[src/rtl/adsr_pkg.sv]
`default_nettype none
// ============================================================================
//  Module      : adsr_pkg
//  Description : Shared types, constants and helpers for the ADSR envelope
//                generator (state encoding, Q2.14 unity, sustain scaling).
//  Revision    : 1.0 - initial release
// ============================================================================
package adsr_pkg;

    // Envelope phases; the numeric values are visible on the state port.
    typedef enum logic [2:0] {
        IDLE    = 3'd0,
        ATTACK  = 3'd1,
        DECAY   = 3'd2,
        SUSTAIN = 3'd3,
        RELEASE = 3'd4
    } adsr_state_t;

    // Q2.14 representation of 1.0.
    localparam logic [15:0] ENV_ONE = 16'h4000;

    // Clamp a Q2.14 level to 1.0 and scale it into accumulator units.
    // The caller truncates the result to its own accumulator width.
    function automatic logic [63:0] to_acc(input logic [15:0] level,
                                           input int unsigned  shift);
        logic [15:0] lim;
        lim = (level > ENV_ONE) ? ENV_ONE : level;
        return 64'(lim) << shift;
    endfunction

endpackage
`default_nettype wire

[src/rtl/adsr_envelope.sv]
`default_nettype none
// ============================================================================
//  Module      : adsr_envelope
//  Description : Attack/decay/sustain/release envelope generator. Advances
//                once per sample tick, never wraps, and presents a registered
//                Q2.14 envelope with a one-clock valid pulse after each tick.
//  Revision    : 1.0 - initial release
// ============================================================================
module adsr_envelope
    import adsr_pkg::*;
#(
    parameter int ACC_W  = 30,
    parameter int STEP_W = 30
) (
    input  logic              clk,
    input  logic              reset_n,
    input  logic              en,
    input  logic              gate,
    input  logic [STEP_W-1:0] attack_step,
    input  logic [STEP_W-1:0] decay_step,
    input  logic [15:0]       sustain_level,
    input  logic [STEP_W-1:0] release_step,
    output logic [15:0]       env,
    output logic              env_valid,
    output logic [2:0]        state,
    output logic              busy
);

    // Working width wide enough that neither the attack sum nor any compare
    // between accumulator and step can overflow.
    localparam int WIDE = ((ACC_W > STEP_W) ? ACC_W : STEP_W) + 1;
    localparam logic [WIDE-1:0] c_peak = WIDE'(1) << (ACC_W - 2);

    adsr_state_t        state_q, state_d;
    logic [ACC_W-1:0]   acc_q, acc_d;
    logic               gate_q, gate_d;
    logic [15:0]        env_q;
    logic               env_valid_q;

    logic [ACC_W-1:0]   w_sus;
    logic [WIDE-1:0]    w_acc_x, w_sus_x, w_att_x, w_dec_x, w_rel_x, w_att_sum;
    logic               w_rise, w_fall;
    adsr_state_t        w_eff_state;

    assign w_sus     = ACC_W'(to_acc(sustain_level, ACC_W - 16));
    assign w_acc_x   = WIDE'(acc_q);
    assign w_sus_x   = WIDE'(w_sus);
    assign w_att_x   = WIDE'(attack_step);
    assign w_dec_x   = WIDE'(decay_step);
    assign w_rel_x   = WIDE'(release_step);
    assign w_att_sum = w_acc_x + w_att_x;

    assign w_rise = gate & ~gate_q;
    assign w_fall = ~gate & gate_q;

    // Gate edges redirect the phase before this tick's arithmetic, so a
    // retrigger or note-off takes effect on the very tick it is seen.
    always_comb begin
        w_eff_state = state_q;
        if (w_rise) begin
            w_eff_state = ATTACK;
        end else if (w_fall && (state_q == ATTACK || state_q == DECAY ||
                                state_q == SUSTAIN)) begin
            w_eff_state = RELEASE;
        end
    end

    // Next-state and saturating accumulator update, applied only on ticks.
    always_comb begin
        state_d = state_q;
        acc_d   = acc_q;
        gate_d  = gate_q;
        if (en) begin
            gate_d  = gate;
            state_d = w_eff_state;
            case (w_eff_state)
                IDLE: begin
                    acc_d = '0;
                end
                ATTACK: begin
                    if (w_att_sum >= c_peak) begin
                        acc_d   = ACC_W'(c_peak);
                        state_d = DECAY;
                    end else begin
                        acc_d = ACC_W'(w_att_sum);
                    end
                end
                DECAY: begin
                    // Subtraction below only happens once acc > SUS is known.
                    if (w_sus_x >= w_acc_x ||
                        (w_acc_x - w_sus_x) <= w_dec_x) begin
                        acc_d   = w_sus;
                        state_d = SUSTAIN;
                    end else begin
                        acc_d = ACC_W'(w_acc_x - w_dec_x);
                    end
                end
                SUSTAIN: begin
                    acc_d = w_sus;
                end
                RELEASE: begin
                    if (w_rel_x >= w_acc_x) begin
                        acc_d   = '0;
                        state_d = IDLE;
                    end else begin
                        acc_d = ACC_W'(w_acc_x - w_rel_x);
                    end
                end
                default: begin
                    acc_d   = '0;
                    state_d = IDLE;
                end
            endcase
        end
    end

    // State/accumulator registers plus the registered envelope output.
    always_ff @(posedge clk) begin
        if (!reset_n) begin
            state_q     <= IDLE;
            acc_q       <= '0;
            gate_q      <= 1'b0;
            env_q       <= 16'h0000;
            env_valid_q <= 1'b0;
        end else begin
            state_q     <= state_d;
            acc_q       <= acc_d;
            gate_q      <= gate_d;
            env_valid_q <= en;
            if (en) begin
                env_q <= acc_d[ACC_W-1 -: 16];
            end
        end
    end

    assign env       = env_q;
    assign env_valid = env_valid_q;
    assign state     = state_q;
    assign busy      = (state_q != IDLE);

endmodule
`default_nettype wire

[config.mk]
export PLATFORM = ihp-sg13g2
export DESIGN_NAME = adsr_envelope
export DESIGN_NICKNAME = d
export VERILOG_FILES = /design/src/rtl/adsr_pkg.sv /design/src/rtl/adsr_envelope.sv
export SDC_FILE = /design/constraint.sdc
export NUM_CORES = 1
export LEC_CHECK = 0
export BUFFER_PORTS_ARGS = -buffer_cell sg13g2_buf_4
export CAP_MARGIN = 5
export CORE_UTILIZATION = 50
export CTS_CLUSTER_DIAMETER = 60
export DETAILED_ROUTE_END_ITERATION = 7
export PLACE_DENSITY = 0.77
export REMOVE_ABC_BUFFERS = 1
export SLEW_MARGIN = 30
export SYNTH_ARGS = -nofsm -noshare
export SYNTH_HDL_FRONTEND = slang
export SYNTH_SLANG_ARGS = --single-unit
[constraint.sdc]
create_clock -name clk -period 3.08 [get_ports clk]
set_input_delay 0.308 -clock clk [delete_from_list [all_inputs] [get_ports clk]]
set_output_delay 0.308 -clock clk [all_outputs]
set_load 0.01 [all_outputs]
[ihp-sg13g2_excerpts/config.mk]
# Excerpt of ihp-sg13g2/config.mk
# The design's config.mk overrides what is set with ?=.
export DONT_USE_CELLS += \
sg13g2_lgcp_1 \
sg13g2_sighold \
sg13g2_slgcp_1 \
sg13g2_dfrbp_2
export IO_PLACER_V ?= Metal2
export IO_PLACER_H ?= Metal3
export CORE_MARGIN ?= 17.5
export PLACE_DENSITY ?= 0.65
export MIN_ROUTING_LAYER    ?= Metal2
export MAX_ROUTING_LAYER    ?= Metal5
[ihp-sg13g2_excerpts/tech.lef]
# Excerpt of ihp-sg13g2/lef/sg13g2_tech.lef
LAYER Metal1
  TYPE ROUTING ;
  DIRECTION HORIZONTAL ;
  PITCH 0.42 ;
  WIDTH 0.16 ;
END Metal1
LAYER Metal2
  TYPE ROUTING ;
  DIRECTION VERTICAL ;
  PITCH 0.48 ;
  WIDTH 0.20 ;
END Metal2
LAYER Metal3
  TYPE ROUTING ;
  DIRECTION HORIZONTAL ;
  PITCH 0.42 ;
  WIDTH 0.20 ;
END Metal3
LAYER Metal4
  TYPE ROUTING ;
  DIRECTION VERTICAL ;
  PITCH 0.48 ;
  WIDTH 0.20 ;
END Metal4
LAYER Metal5
  TYPE ROUTING ;
  DIRECTION HORIZONTAL ;
  PITCH 0.42 ;
  WIDTH 0.20 ;
END Metal5
# Excerpt of ihp-sg13g2/lef/sg13g2_stdcell.lef
SITE CoreSite
  CLASS CORE ;
  SIZE 0.48 BY 3.78 ;
END CoreSite
[ihp-sg13g2_excerpts/setRC.tcl]
# Excerpt of ihp-sg13g2/setRC.tcl
# Resistance in kohm and capacitance in pF, per um of wire. Final timing uses extracted values instead.
set_layer_rc -layer Metal2 -resistance 2.53519E-03 -capacitance 1.69121E-04
set_layer_rc -layer Metal3 -resistance 1.54329E-03 -capacitance 1.82832E-04
set_layer_rc -layer Metal4 -resistance 6.31424E-04 -capacitance 1.66454E-04
set_layer_rc -layer Metal5 -resistance 6.84051E-04 -capacitance 8.57431E-05
set_wire_rc -signal -resistance 2.07259E-03 -capacitance 1.73072E-04
set_wire_rc -clock -resistance 2.48603E-03 -capacitance 1.44812E-04
[ihp-sg13g2_excerpts/cells.lib]
/* Parts of the Liberty data used for synthesis and timing (excerpt, values as in the source). It
   holds, for a selection of cell families, the type with the most instances after synthesis. Some
   cells of the worst setup path after synthesis are included. Delay tables are given for some arcs
   of that path, cut to the rows and columns near its slews and loads. Where several tables fit an
   arc's edges, the slowest sets its delay; tables that set no delay on this path are left out. The
   other tables are samples, cut to their first index points. Other cells, attributes and tables are
   omitted. */
/* ihp-sg13g2/lib/sg13g2_stdcell_typ_1p20V_25C.lib */
library (sg13g2_stdcell_typ_1p20V_25C) {
  delay_model : table_lookup;
  capacitive_load_unit (1,pf);
  leakage_power_unit : "1pW";
  time_unit : "1ns";
  voltage_unit : "1V";
  nom_temperature : 25;
  nom_voltage : 1.2;
  operating_conditions (sg13g2_stdcell_typ_1p20V_25C) {
    process : 1;
    temperature : 25;
    voltage : 1.2;
  }
  power_lut_template (POWER_7x7ds1) {
    variable_1 : input_transition_time;
    variable_2 : total_output_net_capacitance;
  }
  lu_table_template (TIMING_DELAY_7x7ds1) {
    variable_1 : input_net_transition;
    variable_2 : total_output_net_capacitance;
  }
  cell (sg13g2_a21oi_1) {
    area : 9.072;
    cell_leakage_power : 114.477;
    pin (Y) {
      direction : "output";
      function : "!((A1*A2)+B1)";
    }
    pin (A1) {
      direction : "input";
      capacitance : 0.00301392;
    }
    pin (A2) {
      direction : "input";
      capacitance : 0.00304949;
    }
    pin (B1) {
      direction : "input";
      capacitance : 0.00287829;
    }
  }
  cell (sg13g2_a221oi_1) {
    area : 14.5152;
    pin (Y) {
      direction : "output";
      function : "!((A1*A2)+(B1*B2)+C1)";
      timing () {
        related_pin : "B1";
        timing_sense : negative_unate;
        timing_type : combinational;
        when : "(A1 * !A2 * B2 * !C1)";
        cell_rise (TIMING_DELAY_7x7ds1) {
          index_1 ("0.0186, 0.0966, 0.174");
          index_2 ("0.001, 0.0234");
          values ( \
            "0.0954356, 0.296232", \
            "0.122105, 0.32595", \
            "0.141586, 0.351917" \
          );
        }
      }
    }
    pin (A1) {
      direction : "input";
      capacitance : 0.00296655;
    }
    pin (A2) {
      direction : "input";
      capacitance : 0.00300247;
    }
    pin (B1) {
      direction : "input";
      capacitance : 0.00292453;
    }
    pin (B2) {
      direction : "input";
      capacitance : 0.00302059;
    }
    pin (C1) {
      direction : "input";
      capacitance : 0.0028559;
    }
  }
  cell (sg13g2_and2_1) {
    area : 9.072;
    pin (X) {
      direction : "output";
      function : "(A*B)";
      timing () {
        related_pin : "B";
        timing_sense : positive_unate;
        timing_type : combinational;
        cell_rise (TIMING_DELAY_7x7ds1) {
          index_1 ("0.0186, 0.0966");
          index_2 ("0.001, 0.0234, 0.039");
          values ( \
            "0.0708644, 0.139707, 0.183297", \
            "0.101782, 0.171414, 0.21506" \
          );
        }
      }
    }
    pin (A) {
      direction : "input";
      capacitance : 0.00254256;
    }
    pin (B) {
      direction : "input";
      capacitance : 0.00253612;
    }
  }
  cell (sg13g2_buf_1) {
    area : 7.2576;
    cell_leakage_power : 110.317;
    pin (X) {
      direction : "output";
      function : "A";
    }
    pin (A) {
      direction : "input";
      capacitance : 0.00226339;
    }
  }
  cell (sg13g2_buf_4) {
    area : 14.5152;
    pin (X) {
      direction : "output";
      function : "A";
      timing () {
        related_pin : "A";
        timing_sense : positive_unate;
        timing_type : combinational;
        cell_rise (TIMING_DELAY_7x7ds1) {
          index_1 ("0.0966, 0.174");
          index_2 ("0.001, 0.0936");
          values ( \
            "0.112562, 0.189354", \
            "0.142069, 0.221334" \
          );
        }
      }
    }
    pin (A) {
      direction : "input";
      capacitance : 0.00370215;
    }
  }
  cell (sg13g2_mux2_1) {
    area : 18.144;
    pin (X) {
      direction : "output";
      function : "(!S*A0)+(S*A1)";
      timing () {
        related_pin : "S";
        timing_sense : negative_unate;
        timing_type : combinational;
        when : "(A0 * !A1)";
        cell_fall (TIMING_DELAY_7x7ds1) {
          index_1 ("0.0186, 0.0966, 0.174, 0.3294");
          index_2 ("0.001, 0.0234");
          values ( \
            "0.138607, 0.204684", \
            "0.171992, 0.237997", \
            "0.193266, 0.259153", \
            "0.223782, 0.289763" \
          );
        }
      }
    }
    pin (A0) {
      direction : "input";
      capacitance : 0.00278055;
    }
    pin (A1) {
      direction : "input";
      capacitance : 0.00288461;
    }
    pin (S) {
      direction : "input";
      capacitance : 0.00505031;
    }
  }
  cell (sg13g2_nand2_1) {
    area : 7.2576;
    cell_leakage_power : 81.2456;
    pin (Y) {
      direction : "output";
      function : "!(A*B)";
    }
    pin (A) {
      direction : "input";
      capacitance : 0.00288593;
    }
    pin (B) {
      direction : "input";
      capacitance : 0.00297812;
    }
  }
  cell (sg13g2_nor2_1) {
    area : 7.2576;
    cell_leakage_power : 82.9235;
    pin (Y) {
      direction : "output";
      function : "!(A+B)";
    }
    pin (A) {
      direction : "input";
      capacitance : 0.00304068;
    }
    pin (B) {
      direction : "input";
      capacitance : 0.00291906;
    }
  }
  cell (sg13g2_o21ai_1) {
    area : 9.072;
    cell_leakage_power : 126.64;
    pin (Y) {
      direction : "output";
      function : "!((A1+A2)*B1)";
      internal_power () {
        related_pin : "B1";
        rise_power (POWER_7x7ds1) {
          index_1 ("0.0186, 0.0966");
          index_2 ("0.001, 0.0234");
          values ( \
            "0.00172614, 0.00224959", \
            "0.00156982, 0.00200902" \
          );
        }
      }
    }
    pin (A1) {
      direction : "input";
      capacitance : 0.00337155;
    }
    pin (A2) {
      direction : "input";
      capacitance : 0.0033406;
    }
    pin (B1) {
      direction : "input";
      capacitance : 0.00320963;
    }
  }
}
Cells and area after synthesis, for the excerpt's cell types
{"lib_cell": "o21ai_1", "count": 153, "area_um2": 1388.0}
{"lib_cell": "nor2_1", "count": 149, "area_um2": 1081.4}
{"lib_cell": "a21oi_1", "count": 131, "area_um2": 1188.4}
{"lib_cell": "buf_1", "count": 130, "area_um2": 943.5}
{"lib_cell": "nand2_1", "count": 110, "area_um2": 798.3}
{"lib_cell": "a221oi_1", "count": 88, "area_um2": 1277.3}
{"lib_cell": "and2_1", "count": 32, "area_um2": 290.3}
{"lib_cell": "mux2_1", "count": 13, "area_um2": 235.9}
{"lib_cell": "buf_4", "count": 13, "area_um2": 188.7}
{"lib_cell": "other types (29)", "count": 709, "area_um2": 9865.8}
{"lib_cell": "all cells", "count": 1528, "area_um2": 17257.7}

Slew, load and delay along the worst setup path after synthesis
OpenSTA, ideal clock, no wires.
{"block": "synth_path_start", "path_kind": "input to register", "port_arrival_ns": 0.3080}
{"lib_cell": "buf_8", "pins": "A->X", "edges": "rise->rise", "input_transition_ns": 0.0000, "fanout": 8, "load_pF": 0.0291, "cell_delay_ns": 0.0578, "out_arrival_ns": 0.3658}
{"lib_cell": "nand3b_1", "pins": "B->Y", "edges": "rise->fall", "input_transition_ns": 0.0271, "fanout": 1, "load_pF": 0.0026, "cell_delay_ns": 0.0686, "out_arrival_ns": 0.4344}
{"lib_cell": "buf_2", "pins": "A->X", "edges": "fall->fall", "input_transition_ns": 0.0501, "fanout": 4, "load_pF": 0.0114, "cell_delay_ns": 0.0897, "out_arrival_ns": 0.5241}
{"lib_cell": "and2_1", "pins": "B->X", "edges": "fall->fall", "input_transition_ns": 0.0317, "fanout": 1, "load_pF": 0.0028, "cell_delay_ns": 0.0719, "out_arrival_ns": 0.5960}
{"lib_cell": "a21o_1", "pins": "A2->X", "edges": "fall->fall", "input_transition_ns": 0.0208, "fanout": 1, "load_pF": 0.0084, "cell_delay_ns": 0.1228, "out_arrival_ns": 0.7189}
{"lib_cell": "buf_8", "pins": "A->X", "edges": "fall->fall", "input_transition_ns": 0.0433, "fanout": 5, "load_pF": 0.0146, "cell_delay_ns": 0.0796, "out_arrival_ns": 0.7985}
{"lib_cell": "a221oi_1", "pins": "B1->Y", "edges": "fall->rise", "input_transition_ns": 0.0220, "fanout": 1, "load_pF": 0.0087, "cell_delay_ns": 0.1657, "out_arrival_ns": 0.9642}
{"lib_cell": "buf_8", "pins": "A->X", "edges": "rise->rise", "input_transition_ns": 0.1790, "fanout": 10, "load_pF": 0.0355, "cell_delay_ns": 0.1335, "out_arrival_ns": 1.0978}
{"lib_cell": "o21ai_1", "pins": "A1->Y", "edges": "rise->fall", "input_transition_ns": 0.0382, "fanout": 1, "load_pF": 0.0036, "cell_delay_ns": 0.0641, "out_arrival_ns": 1.1619}
{"lib_cell": "buf_4", "pins": "A->X", "edges": "fall->fall", "input_transition_ns": 0.0430, "fanout": 3, "load_pF": 0.0227, "cell_delay_ns": 0.0893, "out_arrival_ns": 1.2512}
{"lib_cell": "a221oi_1", "pins": "A1->Y", "edges": "fall->rise", "input_transition_ns": 0.0329, "fanout": 1, "load_pF": 0.0039, "cell_delay_ns": 0.1376, "out_arrival_ns": 1.3888}
{"lib_cell": "buf_4", "pins": "A->X", "edges": "rise->rise", "input_transition_ns": 0.1195, "fanout": 8, "load_pF": 0.0270, "cell_delay_ns": 0.1430, "out_arrival_ns": 1.5318}
{"lib_cell": "a21oi_2", "pins": "A1->Y", "edges": "rise->fall", "input_transition_ns": 0.0475, "fanout": 4, "load_pF": 0.0144, "cell_delay_ns": 0.0765, "out_arrival_ns": 1.6083}
{"lib_cell": "a21oi_1", "pins": "A1->Y", "edges": "fall->rise", "input_transition_ns": 0.0676, "fanout": 2, "load_pF": 0.0108, "cell_delay_ns": 0.1223, "out_arrival_ns": 1.7306}
{"lib_cell": "mux2_1", "pins": "S->X", "edges": "rise->fall", "input_transition_ns": 0.1173, "fanout": 1, "load_pF": 0.0029, "cell_delay_ns": 0.1834, "out_arrival_ns": 1.9140}
{"lib_cell": "a221oi_1", "pins": "B1->Y", "edges": "fall->rise", "input_transition_ns": 0.0354, "fanout": 1, "load_pF": 0.0039, "cell_delay_ns": 0.1269, "out_arrival_ns": 2.0409}
{"lib_cell": "buf_4", "pins": "A->X", "edges": "rise->rise", "input_transition_ns": 0.1203, "fanout": 6, "load_pF": 0.0208, "cell_delay_ns": 0.1382, "out_arrival_ns": 2.1791}
{"lib_cell": "and2_1", "pins": "B->X", "edges": "rise->rise", "input_transition_ns": 0.0420, "fanout": 1, "load_pF": 0.0027, "cell_delay_ns": 0.0853, "out_arrival_ns": 2.2644}
{"lib_cell": "buf_2", "pins": "A->X", "edges": "rise->rise", "input_transition_ns": 0.0260, "fanout": 2, "load_pF": 0.0112, "cell_delay_ns": 0.0753, "out_arrival_ns": 2.3397}
{"lib_cell": "buf_8", "pins": "A->X", "edges": "rise->rise", "input_transition_ns": 0.0351, "fanout": 10, "load_pF": 0.0363, "cell_delay_ns": 0.0778, "out_arrival_ns": 2.4175}
{"lib_cell": "nand3b_1", "pins": "C->Y", "edges": "rise->fall", "input_transition_ns": 0.0321, "fanout": 1, "load_pF": 0.0028, "cell_delay_ns": 0.0758, "out_arrival_ns": 2.4933}
{"lib_cell": "mux2_1", "pins": "A1->X", "edges": "fall->fall", "input_transition_ns": 0.0543, "fanout": 2, "load_pF": 0.0060, "cell_delay_ns": 0.1282, "out_arrival_ns": 2.6215}
{"lib_cell": "a221oi_1", "pins": "B1->Y", "edges": "fall->rise", "input_transition_ns": 0.0443, "fanout": 1, "load_pF": 0.0014, "cell_delay_ns": 0.1079, "out_arrival_ns": 2.7294}
{"block": "synth_capture", "arrival_ns": 2.7294, "t_required_ns": 2.9420, "path_slack_ns": 0.2125}

==> metrics.sh <==
RUN_STATUS='completed'
P_LEAK_nW=996
LAYOUT_WORST_PATH_CYCLE_SHARE=0.936
FINAL_MAX_SLEW_VIOL_COUNT=0
METAL4_WIRELENGTH_UM=3200
MAPPEDNETLISTAREA_UM2=17300
CTSHOLDBUFFERS=0
CLOCKROOTBUFFER='buf_8'
TIGHTESTPINTRANSITION_NS=0.368
SETUP_TNS_AFTER_FINAL_LAYOUT_NS=0
BUFFER_PORTS.INSERTED=130
TIMING.CRITICAL_PATH.REQUIRED_NS=3.12
DEPTH_OF_THE_CTS_H_TREE=3
PATH_CLASS='in2reg'
ANTENNA-DIODE-COUNT=0
CRIT_PATH_LARGEST_CELL_DELAY_NS=0.25
CELLPOWERDENSITY_nW_PER_UM2=125
FANOUT_VIOLATIONS=0
MIN-DELAY-PATH-CLASS='in2reg'
END_KIND='flip-flop'
MULTI_INPUT_COMB_AREA_UM2=12600
CAP_VIOLATIONS=0
DIE_HEIGHT_UM=221
WORSTPATHBUFFERINVERTERCOUNT=6
DP_WORST_SETUP_SLACK_NS=-0.0456
CLOCK_PIN_SLEW_WORST_SETUP_AND_HOLD_PATHS_NS=0.03
CTS.SINK_COUNT=51
CRIT_PATH_START_KIND='input port'
GRT_OVERFLOW=0
DETAIL_ROUTE.DRC_VIOLATIONS=0
POWER.INTERNAL_W=0.00159
SYNTHESIS.INSTANCES=1528
CTS_BUFFER_DEPTH=2
DIE_AREA_UM2=48700
WL_PER_CELL_UM=26.7
POSTSYNTH.TOPFLOPCELL='dfrbpq_1'
DETAILED_PLACE_HPWL_UM=38300
COUNT_OF_SYNTHESIS_STAGE_WARNINGS_FROM_YOSYS=1
SYN_TO_FINAL_GROWTH_PCT=10.3
SYNTH.DISTINCT_CELLS=38
SLEW_HEADROOM=0.853
WORST_SLACK_SETUP_FINAL_NS=0.196
REPORT.FINAL.HOLD_VIOL_COUNT=0
MAXIMUM_NUMBER_OF_PINS_ON_ONE_NET_BEFORE_GLOBAL_ROUTE_REPAIR=9
GLOBAL_ROUTE_WIRE_LENGTH_BEFORE_REPAIR_UM=69000
SHARE_OF_THE_SYNTHESIZED_AREA_IN_THE_TOP_CELL_TYPE=0.145
DRT-TOTAL-WL_UM=44700
CPMAXSTAGEDELAYCELL='and2_1'
WIRELENGTH_METAL2_UM=21400
CRIT_FANOUT=8
VIA_COUNT_OF_THE_FIRST_GLOBAL_ROUTING_PASS=10654
TAP_CELLS=0
FIN_WORST_SKEW_NS=0.00356
COMB_POWER_SHARE=0.420
LAYOUT.NETS=1783
TOTAL_SWITCHING_POWER_W=0.000787
CRIT_PATH_CELL_TRACE='buf_4 -> or4_1 -> nor4_2 -> a21oi_1 -> buf_1 -> a21oi_1 -> nor2_1 -> a221oi_1 -> buf_2 -> a21oi_2 -> a21oi_1 -> mux2_1 -> a221oi_1 -> buf_2 -> and2_1 -> buf_8 -> buf_1 -> nand3_1 -> a221oi_1'
POWER_SWITCHING_SHARE=0.331
PLACEABLECOREAREA_UM2=33600
FINALSETUPVIOLCOUNT=0
TRITONCTS_CLOCK_TREE='built'
MIN_PERIOD_NS=2.88
SYNTH_AREA_PER_CELL_UM2=11.3
DR_WL_METAL3_UM=19800
POST_ROUTE_CELLS_DRIVE_ABOVE_1_SHARE=0.103
GR-USAGE-ALL-LAYERS=0.120
IO-PIN-COUNT=131
CRIT_FAMILY='compound AO/OA/AOI/OAI gates'
YOSYS.CELL_COUNT.TOP_TYPE='o21ai_1'
CLOCKPOWERSHARE=0.171
CTS_INSERTED_BUFFERS=9
VIAS_PER_CELL=6.61
POWER.SEQUENTIAL.FRACTION=0.409
SEQ_AREA_UM2=2500
FIRST_ITER_VIOLATIONS=714
MAXCLOCKFREQUENCY_GHz=0.347
VIA_COUNT=11076
INITIAL_UTILIZATION=0.513
YOSYSSEQAREASHARE=0.145
SYNTH.TOP_CELLS.BY_AREA='dfrbpq_1 (14%), xnor2_1 (8.8%), o21ai_1 (8.0%), a221oi_1 (7.4%), a21oi_1 (6.9%)'
YOSYS.AREA.TOP_TYPE='dfrbpq_1'
WORSTSKEWPAIRLATENCY_NS=0.18
FINAL_CELL_AREA_UM2=19000
DIE_W_UM=221
GPL.FINAL_WEIGHTED_CONGESTION=0.510
STD_CELL_ROWS=48
GRT_SETUP_UNREPAIRED='true'
SYNTH-SEQ-CELLS=51
PLACED_CELL_AREA_UM2=18700
SYNTH_COMMONEST_CELLS='o21ai_1 (153), nor2_1 (149), a21oi_1 (131), buf_1 (130), nand2_1 (110)'
ANTENNA_LEFT=0
FILLERS=2017
MAX-VDD-IR-DROP_mV=2.96
DETAIL_ROUTE.FIRST_PASS.ITERATIONS=5
CP_DATA_ARRIVAL_TIME_NS=2.92
INITIAL_ANTENNA_VIOLATION_COUNT=0
tightest hold or removal path, stage by stage:
cell     delay (ns)
buf_4          0.06
nand2_1        0.04
a21oi_1        0.05
registers in the layout, indices dropped and copies added, names as in the netlist:
register / cells
acc_q: 30
env_valid: 1
env: 16
gate_q: 1
state: 3
repair_timing:
action / in CTS / in global routing
resized for setup: 0 / 4
setup buffers: 0 / 9
endpoints found under the setup margin: 0 / 46
through the flow:
step                hold WS, ns  power [W]  cells   util
floorplan                 0.292    0.00158   1391      -
global placement          0.307    0.00193   1653  0.556
detailed placement        0.315    0.00194   1653  0.556
CTS                       0.298    0.00235   1667  0.564
global route              0.299    0.00250   1676  0.566
finish                    0.312    0.00238   1676  0.566
worst paths after layout:
| path | endpoint | startpoint | cells past startpoint | slack [ns] |
|---|---|---|---|---|
| max | acc_q[4]$_SDFFE_PN0P_ | sustain_level[3] | 19 | 0.20 |
| min | gate_q$_SDFFE_PN0P_ | gate | 3 | 0.31 |
| min reg2reg | gate_q$_SDFFE_PN0P_ | gate_q$_SDFFE_PN0P_ | 2 | 0.32 |
| max reg2reg | acc_q[4]$_SDFFE_PN0P_ | acc_q[14]$_SDFF_PN0_ | 18 | 0.20 |
layout by cell type, fill, tap and decap left out, drive strengths merged:
cell	netlist	layout
and2	32	32
xnor2	105	105
or3	9	9
a21o	42	42
a21oi	136	136
nand3b	8	8
nor2b	54	54
nand2	111	111
tiehi	1	51
mux2	13	13
and3	5	5
nor4	15	15
nor2	151	151
nand3	58	58
xor2	52	52
o21ai	153	153
a22oi	24	24
or4	3	3
nand2b	73	73
nand4	27	27
a221oi	88	88
buf	187	280
nor3	45	45
and4	6	6
inv	62	67
dfrbpq	51	51
or2	17	17
kinds of logic after synthesis:
family,share of synthesized area
AOI/OAI and AO/OA,0.274
xor gates and xnor gates,0.132
buffers and inverters,0.125
DFF,0.145
muxes,0.0137
other,0.000421
and+or+nand+nor,0.311
routing by layer:
metal	part of all wire	track usage	vias up
Metal2	0.48	0.287	5052
Metal4	0.072	0.00803	8
Metal3	0.44	0.192	465
Metal5	0.0061	0.00238	-
Metal1	-	-	5551
power by group through the flow:
stage | sequential (W) | combinational [W] | clock, W
6_report | 0.000972 | 0.000998 | 0.000405
5_1_grt | 0.000975 | 0.00109 | 0.000439
4_1_cts | 0.000972 | 0.000970 | 0.000410
3_5_place_dp | 0.000980 | 0.000964 | 0
3_3_place_gp | 0.000980 | 0.000947 | 0
2_1_floorplan | 0.000987 | 0.000589 | 0
layout make-up:
type,count,share of cell area
Tie cell,51,0.0195
Multi-Input combinational cell,1227,0.662
Sequential cell,51,0.131
Clock inverter,5,0.00143
Clock buffer,9,0.0112
Inverter,62,0.0179
Timing Repair Buffer,271,0.157
Note: power is estimated with default switching activity, not from simulation.
